File: src/rtl/uart_byte_tx.sv
// uart_byte_tx -- byte-wide UART transmitter with a small input FIFO.
//
// Bytes are accepted on a ready/valid port, queued in a FIFO_DEPTH-entry
// FIFO and sent LSB-first as 8N1 frames. Each bit lasts
// CLKS_PER_BIT = CLK_FREQ_HZ / BAUD cycles. When the FIFO still holds data
// at the end of a stop bit, the next start bit follows immediately.
//
// Optional feature: define UART_BYTE_TX_PARITY_EN to insert an even parity
// bit between data bit 7 and the stop bit, which gives 11-bit frames.
//
// Parameters:
//   CLK_FREQ_HZ  system clock frequency in Hz
//   BAUD         line rate; CLK_FREQ_HZ / BAUD must be >= 2
//   FIFO_DEPTH   FIFO entries; power of two, >= 2
//
// Ports:
//   clk         system clock, rising edge
//   reset       synchronous, active-high; flushes the FIFO, aborts any frame
//   tx_data     byte to queue
//   tx_valid    tx_data valid; push happens when tx_valid && tx_ready
//   tx_ready    FIFO not full (combinational from the FIFO count only)
//   txd         serial line, idle high, registered
//   busy        frame on the line, registered
//   fifo_count  occupied FIFO entries
module uart_byte_tx #(
  parameter int CLK_FREQ_HZ = 50_000_000,
  parameter int BAUD        = 115200,
  parameter int FIFO_DEPTH  = 8
) (
  input  logic                          clk,
  input  logic                          reset,
  input  logic [7:0]                    tx_data,
  input  logic                          tx_valid,
  output logic                          tx_ready,
  output logic                          txd,
  output logic                          busy,
  output logic [$clog2(FIFO_DEPTH):0]   fifo_count
);

  localparam int CPB = CLK_FREQ_HZ / BAUD;
  localparam int BCW = $clog2(CPB);
  localparam int PW  = $clog2(FIFO_DEPTH);
  localparam int CW  = PW + 1;

`ifdef UART_BYTE_TX_PARITY_EN
  typedef enum logic [2:0] {IDLE, START, DATA, PARITY, STOP} state_t;
`else
  typedef enum logic [2:0] {IDLE, START, DATA, STOP} state_t;
`endif

  state_t           state_q, state_d;
  logic [BCW-1:0]   baud_q, baud_d;
  logic [2:0]       bit_q, bit_d;
  logic [7:0]       shift_q, shift_d;
  logic             txd_q, txd_d;
  logic             busy_q, busy_d;
  logic [PW-1:0]    wptr_q, wptr_d;
  logic [PW-1:0]    rptr_q, rptr_d;
  logic [CW-1:0]    count_q, count_d;
  logic [7:0]       mem [FIFO_DEPTH];
`ifdef UART_BYTE_TX_PARITY_EN
  logic             par_q, par_d;
`endif

  logic             push;
  logic             pop;
  logic             baud_end;
  logic             not_empty;
  logic [7:0]       head;

  assign tx_ready   = (count_q != CW'(FIFO_DEPTH));
  assign push       = tx_valid && tx_ready;
  assign not_empty  = (count_q != '0);
  assign baud_end   = (baud_q == BCW'(CPB - 1));
  assign head       = mem[rptr_q];

  assign txd        = txd_q;
  assign busy       = busy_q;
  assign fifo_count = count_q;

  // FIFO bookkeeping
  always_comb begin
    wptr_d  = push ? wptr_q + PW'(1) : wptr_q;
    rptr_d  = pop  ? rptr_q + PW'(1) : rptr_q;
    count_d = count_q;
    case ({push, pop})
      2'b10:   count_d = count_q + CW'(1);
      2'b01:   count_d = count_q - CW'(1);
      default: count_d = count_q;
    endcase
  end

  // Frame sequencer: next state, pop request and registered-output values
  always_comb begin
    state_d = state_q;
    baud_d  = baud_q;
    bit_d   = bit_q;
    shift_d = shift_q;
    pop     = 1'b0;
`ifdef UART_BYTE_TX_PARITY_EN
    par_d   = par_q;
`endif

    case (state_q)
      IDLE: begin
        if (not_empty) begin
          pop     = 1'b1;
          shift_d = head;
`ifdef UART_BYTE_TX_PARITY_EN
          par_d   = ^head;
`endif
          bit_d   = 3'd0;
          baud_d  = '0;
          state_d = START;
        end
      end
      START: begin
        if (baud_end) begin
          baud_d  = '0;
          state_d = DATA;
        end else begin
          baud_d  = baud_q + BCW'(1);
        end
      end
      DATA: begin
        if (baud_end) begin
          baud_d = '0;
          if (bit_q == 3'd7) begin
`ifdef UART_BYTE_TX_PARITY_EN
            state_d = PARITY;
`else
            state_d = STOP;
`endif
          end else begin
            shift_d = shift_q >> 1;
            bit_d   = bit_q + 3'd1;
          end
        end else begin
          baud_d = baud_q + BCW'(1);
        end
      end
`ifdef UART_BYTE_TX_PARITY_EN
      PARITY: begin
        if (baud_end) begin
          baud_d  = '0;
          state_d = STOP;
        end else begin
          baud_d  = baud_q + BCW'(1);
        end
      end
`endif
      STOP: begin
        if (baud_end) begin
          baud_d = '0;
          // Chain straight into the next start bit when data is waiting.
          if (not_empty) begin
            pop     = 1'b1;
            shift_d = head;
`ifdef UART_BYTE_TX_PARITY_EN
            par_d   = ^head;
`endif
            bit_d   = 3'd0;
            state_d = START;
          end else begin
            state_d = IDLE;
          end
        end else begin
          baud_d = baud_q + BCW'(1);
        end
      end
      default: state_d = IDLE;
    endcase

    // txd is registered from the next state so the line changes on the
    // same edge as the state register.
    case (state_d)
      START:   txd_d = 1'b0;
      DATA:    txd_d = shift_d[0];
`ifdef UART_BYTE_TX_PARITY_EN
      PARITY:  txd_d = par_d;
`endif
      default: txd_d = 1'b1;
    endcase

    // Rises with the start bit, falls the cycle after the last stop cycle.
    busy_d = (state_d != IDLE) || (count_q != '0);
  end

  // Control registers
  always_ff @(posedge clk) begin
    if (reset) begin
      state_q <= IDLE;
      baud_q  <= '0;
      bit_q   <= 3'd0;
      txd_q   <= 1'b1;
      busy_q  <= 1'b0;
      wptr_q  <= '0;
      rptr_q  <= '0;
      count_q <= '0;
    end else begin
      state_q <= state_d;
      baud_q  <= baud_d;
      bit_q   <= bit_d;
      txd_q   <= txd_d;
      busy_q  <= busy_d;
      wptr_q  <= wptr_d;
      rptr_q  <= rptr_d;
      count_q <= count_d;
    end
  end

  // Data registers: FIFO storage and shift register need no reset
  always_ff @(posedge clk) begin
    shift_q <= shift_d;
`ifdef UART_BYTE_TX_PARITY_EN
    par_q   <= par_d;
`endif
    if (push) begin
      mem[wptr_q] <= tx_data;
    end
  end

endmodule
File: config.mk
export PLATFORM = asap7
export DESIGN_NAME = uart_byte_tx
export DESIGN_NICKNAME = d
export VERILOG_FILES = /design/src/rtl/uart_byte_tx.sv
export SDC_FILE = /design/constraint.sdc
export NUM_CORES = 1
export LEC_CHECK = 0
export BUFFER_PORTS_ARGS = -buffer_cell BUFx3_ASAP7_75t_R
export CORE_MARGIN = 2
export CORE_UTILIZATION = 60
export CORNER = BC
export DETAILED_ROUTE_END_ITERATION = 16
export PLACE_DENSITY = 0.8
export SYNTH_ARGS = -nofsm -noshare
export SYNTH_HDL_FRONTEND = slang
export SYNTH_SLANG_ARGS = --single-unit
File: constraint.sdc
# times in ps, capacitances in fF
create_clock -name clk -period 610 [get_ports clk]
set_clock_uncertainty 15 [all_clocks]
set_input_delay 91.5 -clock clk [delete_from_list [all_inputs] [get_ports clk]]
set_output_delay 91.5 -clock clk [all_outputs]
set_load 5 [all_outputs]
==> results.txt, run 1 <==
status = completed
top cells by area, synth = DFFHQNx1 (42%), AO21x1 (13%), NOR2x1 (7.6%)
hold buffers post-CTS = 0
Via Count = 4,643
fin cells = 618
number of remaining DRC errors = 0
Clock transition at path regs = 22 ps
Vias/cell = 7.513
HPWL Detailed = 813 um
Async SR Flop Fraction = 0%
Core ar. = 113.2 sq um
CTS tree = done
Synth Cell Area = 70.49 sq um
P_int = 0.6812 mW
Max H-tree Level = 3
drt first-iter violations = 105
Root Driver = BUFx4
GPL Wtd Cong = 0.5597
Tot GR Track Use = 6.736%
Die H = 14.84 um
WL final = 1.226 mm
CTS buffer count = 9
Worst EP arrival = 334 ps
post-synthesis sequential area ratio = 41.78%
largest net degree at the start of global routing = 29
GRT overflow = 0
Synth top area share = 41.78%
Setup Fix Bufs, Post-CTS = 0
Placed Instance Area = 70.93 sq um
CP Data Required Time = 634 ps
post-synthesis adder-cell area fraction = 0.2896%
synth unique cells = 36
Setup TNS Final = 0 ps
Psw = 0.3555 mW
Clock Tree Buf Depth = 2
Tmin final = 310.4 ps
first-pass GRT wire length = 1.997 mm
Clock Latency Late Sink = 51 ps
CP Max Fanout = 28
Hold Crit Class = reg -> reg
clock sinks = 101
Comb power frac = 41.3%
Pleak = 43.94 nW
Pwr Density = 14,170 nW/um^2
top_reg_cell synth = DFFHQNx1
Worst setup EP type = register
Peak VDD IR = 5.601 mV
RSZ-0062 raised after global routing = no
die area = 220.2 sq um
max_cap viols = 0
port bufs = 17
startpoint types = register
simple-gate share of the synthesized area = 22.77%
Starting Density = 62.30%
Std-Cell Rows = 39
cts repair resizes = 0
syn_nets = 558
antenna-violating nets left = 0
Initial DRT Pass Iterations = 3
XOR/XNOR Fraction of Synth Area = 1.138%
fin area = 73.18 sq um
share of cells above drive strength 1 = 25.19%
Tcrit/Tclk final = 50.89%
Final setup viols = 0
diodes inserted = 0
critical path class = reg -> reg
Clk pwr share = 15.9%
Max Slew Vio Count = 0
slew margin rel. = 52.83%
Mapped Cells = 546
vias in the first global route = 4,262
worst-margin pin slew = 150.9 ps
Die W = 14.84 um
Synthesis Warnings = 1
final hold violation count = 0
fmax = 3221 MHz
register bit total from synthesis = 101
largest area contributor in the netlist = DFFHQNx1
placed cell count = 602
Avg WL per Cell = 1.984 um
NumNets Final = 547
area grow syn2layout = 3.806%
Compound-Gate Fraction of Synth Area = 26.93%
switching share of total power = 34.29%
Flop pwr share = 42.8%
combinational family with the most area after synthesis = compound AO/OA/AOI/OAI gates
Syn Area/Cell = 0.1291 sq um
I/O pin count = 18
-- critical path, stage by stage, from the launching register on --
cell      delay, ps
DFFHQNx1         93
INVx1            85
OA211x2          47
OA22x2           21
AO21x1           16
AOI22x1          11
-- state kept, by name (all words and copies together), names as in the netlist, named ones only --
name        count
shift_q         8
state_q         2
busy            1
rptr_q          3
baud_q          9
txd             1
mem            64
wptr_q          3
bit_q           3
fifo_count      4
-- Yosys cell counts, types with 8 or more instances --
cell,count
NAND2x1,29
AND2x2,22
OR2x2,14
OAI21x1,8
DFFHQNx1,101
AND3x1,13
AO21x1,103
OA211x2,21
OR3x1,13
INVx1,33
BUFx2,18
NOR2x1,61
OR4x1,8
OA21x2,26
BUFx3,16
AOI21x1,10
-- cells in the final DEF, fill, tap and decap left out, types with 9 or more instances in the layout --
master	n
AOI21x1	10
INVx1	33
NOR2x1	61
OR2x2	14
OR3x1	13
AO21x1	103
DFFHQNx1	101
AND3x1	13
AND2x2	22
OA211x2	21
OA21x2	26
BUFx3	17
NAND2x1	29
BUFx4	9
-- power by group through the flow --
stage	sequential, mW	combinational, mW	clock (mW)
CTS	0.443	0.427	0.166
global route	0.449	0.447	0.173
finish	0.444	0.428	0.165
global placement	0.453	0.420	0
floorplan	0.431	0.415	0
detailed placement	0.454	0.426	0
-- cells by family after synthesis --
group                    after synthesis
flip-flops                           101
buffers and inverters                 76
AO/OA/AOI/OAI                        187
XOR/XNOR                               5
AND/OR/NAND/NOR                      176
adder cells (fa/ha/maj)                1
-- per-stage QoR --
| step | hold WS [ps] | setup slack [ps] | total power [mW] | utilization, % |
|---|---|---|---|---|
| floorplan | 21.22 | 345.1 | 0.8466 | - |
| global placement | 22.29 | 314.1 | 0.8737 | 62.69 |
| detailed placement | 22.49 | 304.9 | 0.8791 | 62.69 |
| CTS | 23.26 | 307.2 | 1.036 | 64.67 |
| global route | 24.61 | 290.6 | 1.068 | 64.67 |
| finish | 23.34 | 299.6 | 1.037 | 64.67 |
-- layout make-up --
class	instances	area [sq um]
sequential	101	29.45
tap	78	2.274
timing repair buffer	17	1.487
fill	609	39.98
clock buffer	13	1.779
multi-input combinational	369	36.04
inverter	37	1.677
clock inverter	3	0.4666
-- metal layers --
layer / wire length (um) / global-route usage, %
M6: 0 / 0
M5: 30 / 2.303
M3: 602 / 12.98
M7: 0 / 0
M4: 99 / 1.833
M2: 493 / 15.70
-- final timing paths --
path / start / to / slack, ps / cells past startpoint
setup / recovery: register / shift_q[4]$_DFFE_PP_ / 300 / 5
hold / removal: shift_q[6]$_DFFE_PP_ / shift_q[6]$_DFFE_PP_ / 23 / 1
setup reg to reg: register / shift_q[4]$_DFFE_PP_ / 300 / 5
hold reg to reg: shift_q[6]$_DFFE_PP_ / shift_q[6]$_DFFE_PP_ / 23 / 1
No activity file was read; power rests on OpenSTA's default activity.
==> inputs of run 2 (changes only) <==
ABC_AREA = 1   (was unset)
CORE_UTILIZATION = 56   (was 60)
PLACE_DENSITY = 0.78   (was 0.8)
clock period = 260 ps   (was 610 ps; I/O delays follow)
==> run 2 against run 1 <==
Cell area grew 9.3%; clock power increased by 120%; power rose to 2.5 times the previous value; non-clock buffer count grew 42; routed wire length fell by 3.4%; count of clock-buffer cells in the layout shrank 2; via count grew 0.32%; maximum frequency increased by 28%; sequential cell count unchanged; register-to-register slack lost 280 ps; die area grew 8.8%; critical endpoint is now fifo_count[2]$_SDFFE_PP0P_.
==> results.txt, run 2 <==
Final Total Pwr = 2.600 mW
Avg WL per Cell = 1.668 um
NumNets Final = 635
max_cap viols = 0
Clock transition at path regs = 25 ps
Std-Cell Rows = 41
I/O pin count = 18
Max Slew Vio Count = 0
CP Buf/Inv Count = 2
Die W = 15.48 um
GRT busiest layer = M2
antenna-violating nets left = 0
Final setup viols = 0
Tcrit/Tclk final = 93.23%
Syn Area/Cell = 0.1267 sq um
M2 Usage GRT = 13.82%
Core Util, Final = 63.39%
Hold Crit Class = in -> reg
Biggest register = mem
area grow syn2layout = 8.401%
WL final = 1.184 mm
startpoint types = register
Clock Tree Buf Depth = 2
worst-margin pin slew = 114.2 ps
Root Driver = BUFx4
GRT overflow = 0
CP Data Required Time = 290 ps
Initial DRT Pass Iterations = 3
Setup TNS Final = 0 ps
final setup margin = 17.59 ps
Peak VDD IR = 9.461 mV
Starting Density = 58.48%
CP peak stage delay = 45 ps
slew margin rel. = 64.31%
Tot GR Track Use = 6.126%
Tmin final = 242.4 ps
CP max stage cell = DFFHQNx1
syn_nets = 594
number of remaining DRC errors = 0
top_reg_cell synth = DFFHQNx1
most used cell, CP = NOR2x1
biggest regs = mem (64), baud_q (9), shift_q (8)
commonest non-fill, non-tap cells in the layout = AO21x1 (118), DFFHQNx1 (101), NOR2x1 (91)
largest area contributor in the netlist = DFFHQNx1
first-pass GRT wire length = 1.991 mm
Worst setup EP type = register
worst flop-to-flop path startpoint = baud_q[0]$_SDFFE_PP0P_
grt M3 use = 12.21%
M4 usage = 2.163%
share of cells above drive strength 1 = 22.93%
Layout fillers = 675
vias in the first global route = 4,400
Async SR Flop Fraction = 0%
hold slack = 1.472 ps
CTS buffer count = 9
Max H-tree Level = 3
port bufs = 17
post-synthesis sequential area ratio = 39.93%
Vias/cell = 6.561
Pleak = 48.56 nW
Commonest cells post-synth = AO21x1 (118), DFFHQNx1 (101), NOR2x1 (91), NAND2x1 (52), INVx1 (47)
Place WS = 13.17 ps
Die H = 15.48 um
die area = 239.5 sq um
RSZ-0062 raised after global routing = no
fmax = 4125 MHz
status = completed
Worst Hold Depth = 3
commonest non-fill, non-tap cell in the layout = AO21x1
clock sinks = 101
Worst EP arrival = 273 ps
Reg2Reg Setup Slack = 18 ps
final hold violation count = 0
Reg2Reg Capture Point = fifo_count[2]$_SDFFE_PP0P_
Largest register FFs = 64
CP Max Fanout = 4
register bit total from synthesis = 101
Worst path top cell family by delay = simple AND/OR/NAND/NOR gates
hold path endpoint = mem[4][7]$_DFFE_PP_
largest net degree at the start of global routing = 34
HPWL Detailed = 854.3 um
Core ar. = 126.1 sq um
drt first-iter violations = 94
Clock Latency Late Sink = 52 ps
top cells by area, synth = DFFHQNx1 (40%), AO21x1 (14%), NOR2x1 (11%)
Synthesis Warnings = 1
Pwr Density = 32,520 nW/um^2
critical path class = reg -> reg
CTS tree = done
Synth top area share = 39.93%
GPL Wtd Cong = 0.5371
Cell Chain, Critical Path = INVx2 > NAND2x1 > NOR2x1 > INVx1 > OAI21x1 > NAND2x2 > NOR2x1 > FAx1 > XNOR2x2 > AO21x1 > AO21x1 > NOR2x1
Synth Cell Area = 73.76 sq um
synth unique cells = 33
r2r worst-path depth = 12
diodes inserted = 0
Via Count = 4,658
Mapped Cells = 582
most common cell in the netlist = AO21x1
worst hold start = tx_data[7]
-- run 2: cell count changes in the layout (fill, tap and decap cells not counted), moves of 15 or more --
cell / before / now
NAND2x1: 29 / 52
BUFx2: 1 / 21
AO21x1: 103 / 118
BUFx3: 17 / 38
AOI21x1: 10 / 30
NOR2x1: 61 / 91
OA211x2: 21 / 1
-- run 2: cell families (layout without fill, tap and decap cells) --
logic type               count (synthesis)  after routing  share of synthesized area (%)
AO/OA/AOI/OAI                          203            203                          26.98
AND/OR/NAND/NOR                        190            190                          24.15
flip-flops                             101            101                          39.93
buffers and inverters                   82            128                          7.571
adder cells (fa/ha/maj)                  1              1                         0.2767
XOR/XNOR                                 5              5                          1.087
-- run 2: final cells by class --
type                            instances  area [sq um]  share of cell area (%)
Timing Repair Buffer                   59         4.855                   6.072
Clock buffer                           11         1.268                   1.586
Tap cell                               82         2.391                   2.991
Multi-Input combinational cell        399         38.72                   48.43
Sequential cell                       101         29.45                   36.83
Clock inverter                          5        0.8165                   1.021
Inverter                               53         2.449                   3.063
-- run 2: how the worst max path moves through the flow --
stage | start | end | slack (ps) | depth (start not counted)
detailed placement | baud_q[0]$_SDFFE_PP0P_ | fifo_count[2]$_SDFFE_PP0P_ | 13 | 12
finish | baud_q[0]$_SDFFE_PP0P_ | fifo_count[2]$_SDFFE_PP0P_ | 18 | 12
global route | baud_q[0]$_SDFFE_PP0P_ | fifo_count[2]$_SDFFE_PP0P_ | 8 | 12
global placement | baud_q[0]$_SDFFE_PP0P_ | fifo_count[2]$_SDFFE_PP0P_ | 16 | 12
floorplan | baud_q[0]$_SDFFE_PP0P_ | fifo_count[2]$_SDFFE_PP0P_ | -5 | 12
CTS | baud_q[0]$_SDFFE_PP0P_ | fifo_count[2]$_SDFFE_PP0P_ | 18 | 12
-- run 2: stage by stage --
stage / cell area (sq um) / instances
3_5_place_dp: 76.34 / 673
3_3_place_gp: 76.34 / 673
5_1_grt: 79.96 / 710
6_report: 79.96 / 710
4_1_cts: 79.67 / 706
2_1_floorplan: 73.76 / 582
-- run 2: timing repair --
action	in CTS	in global routing
hold buffers	17	4
hold endpoints to repair	70	12
setup buffers	0	0
resized for setup	0	0
-- run 2: report_power, final --
part	internal [mW]	total (mW)	switching, mW
combinational	0.567	1.25	0.682
clock	0.139	0.362	0.223
sequential	0.878	0.989	0.112
total	1.58	2.60	1.02
-- run 2: layer usage --
metal,part of all wire [%],routed length (um)
M7,0,0
M6,0,0
M5,1.9,22
M4,7.6,90
M3,49,576
M2,42,494
-- run 2: worst register-to-register path, stage by stage, from the launching register on --
cell and delay (ps):
DFFHQNx1 45, INVx2 11, NAND2x1 14, NOR2x1 15, INVx1 14, OAI21x1 13
NAND2x2 11, NOR2x1 11, FAx1 18, XNOR2x2 30, AO21x1 16, AO21x1 17
NOR2x1 7
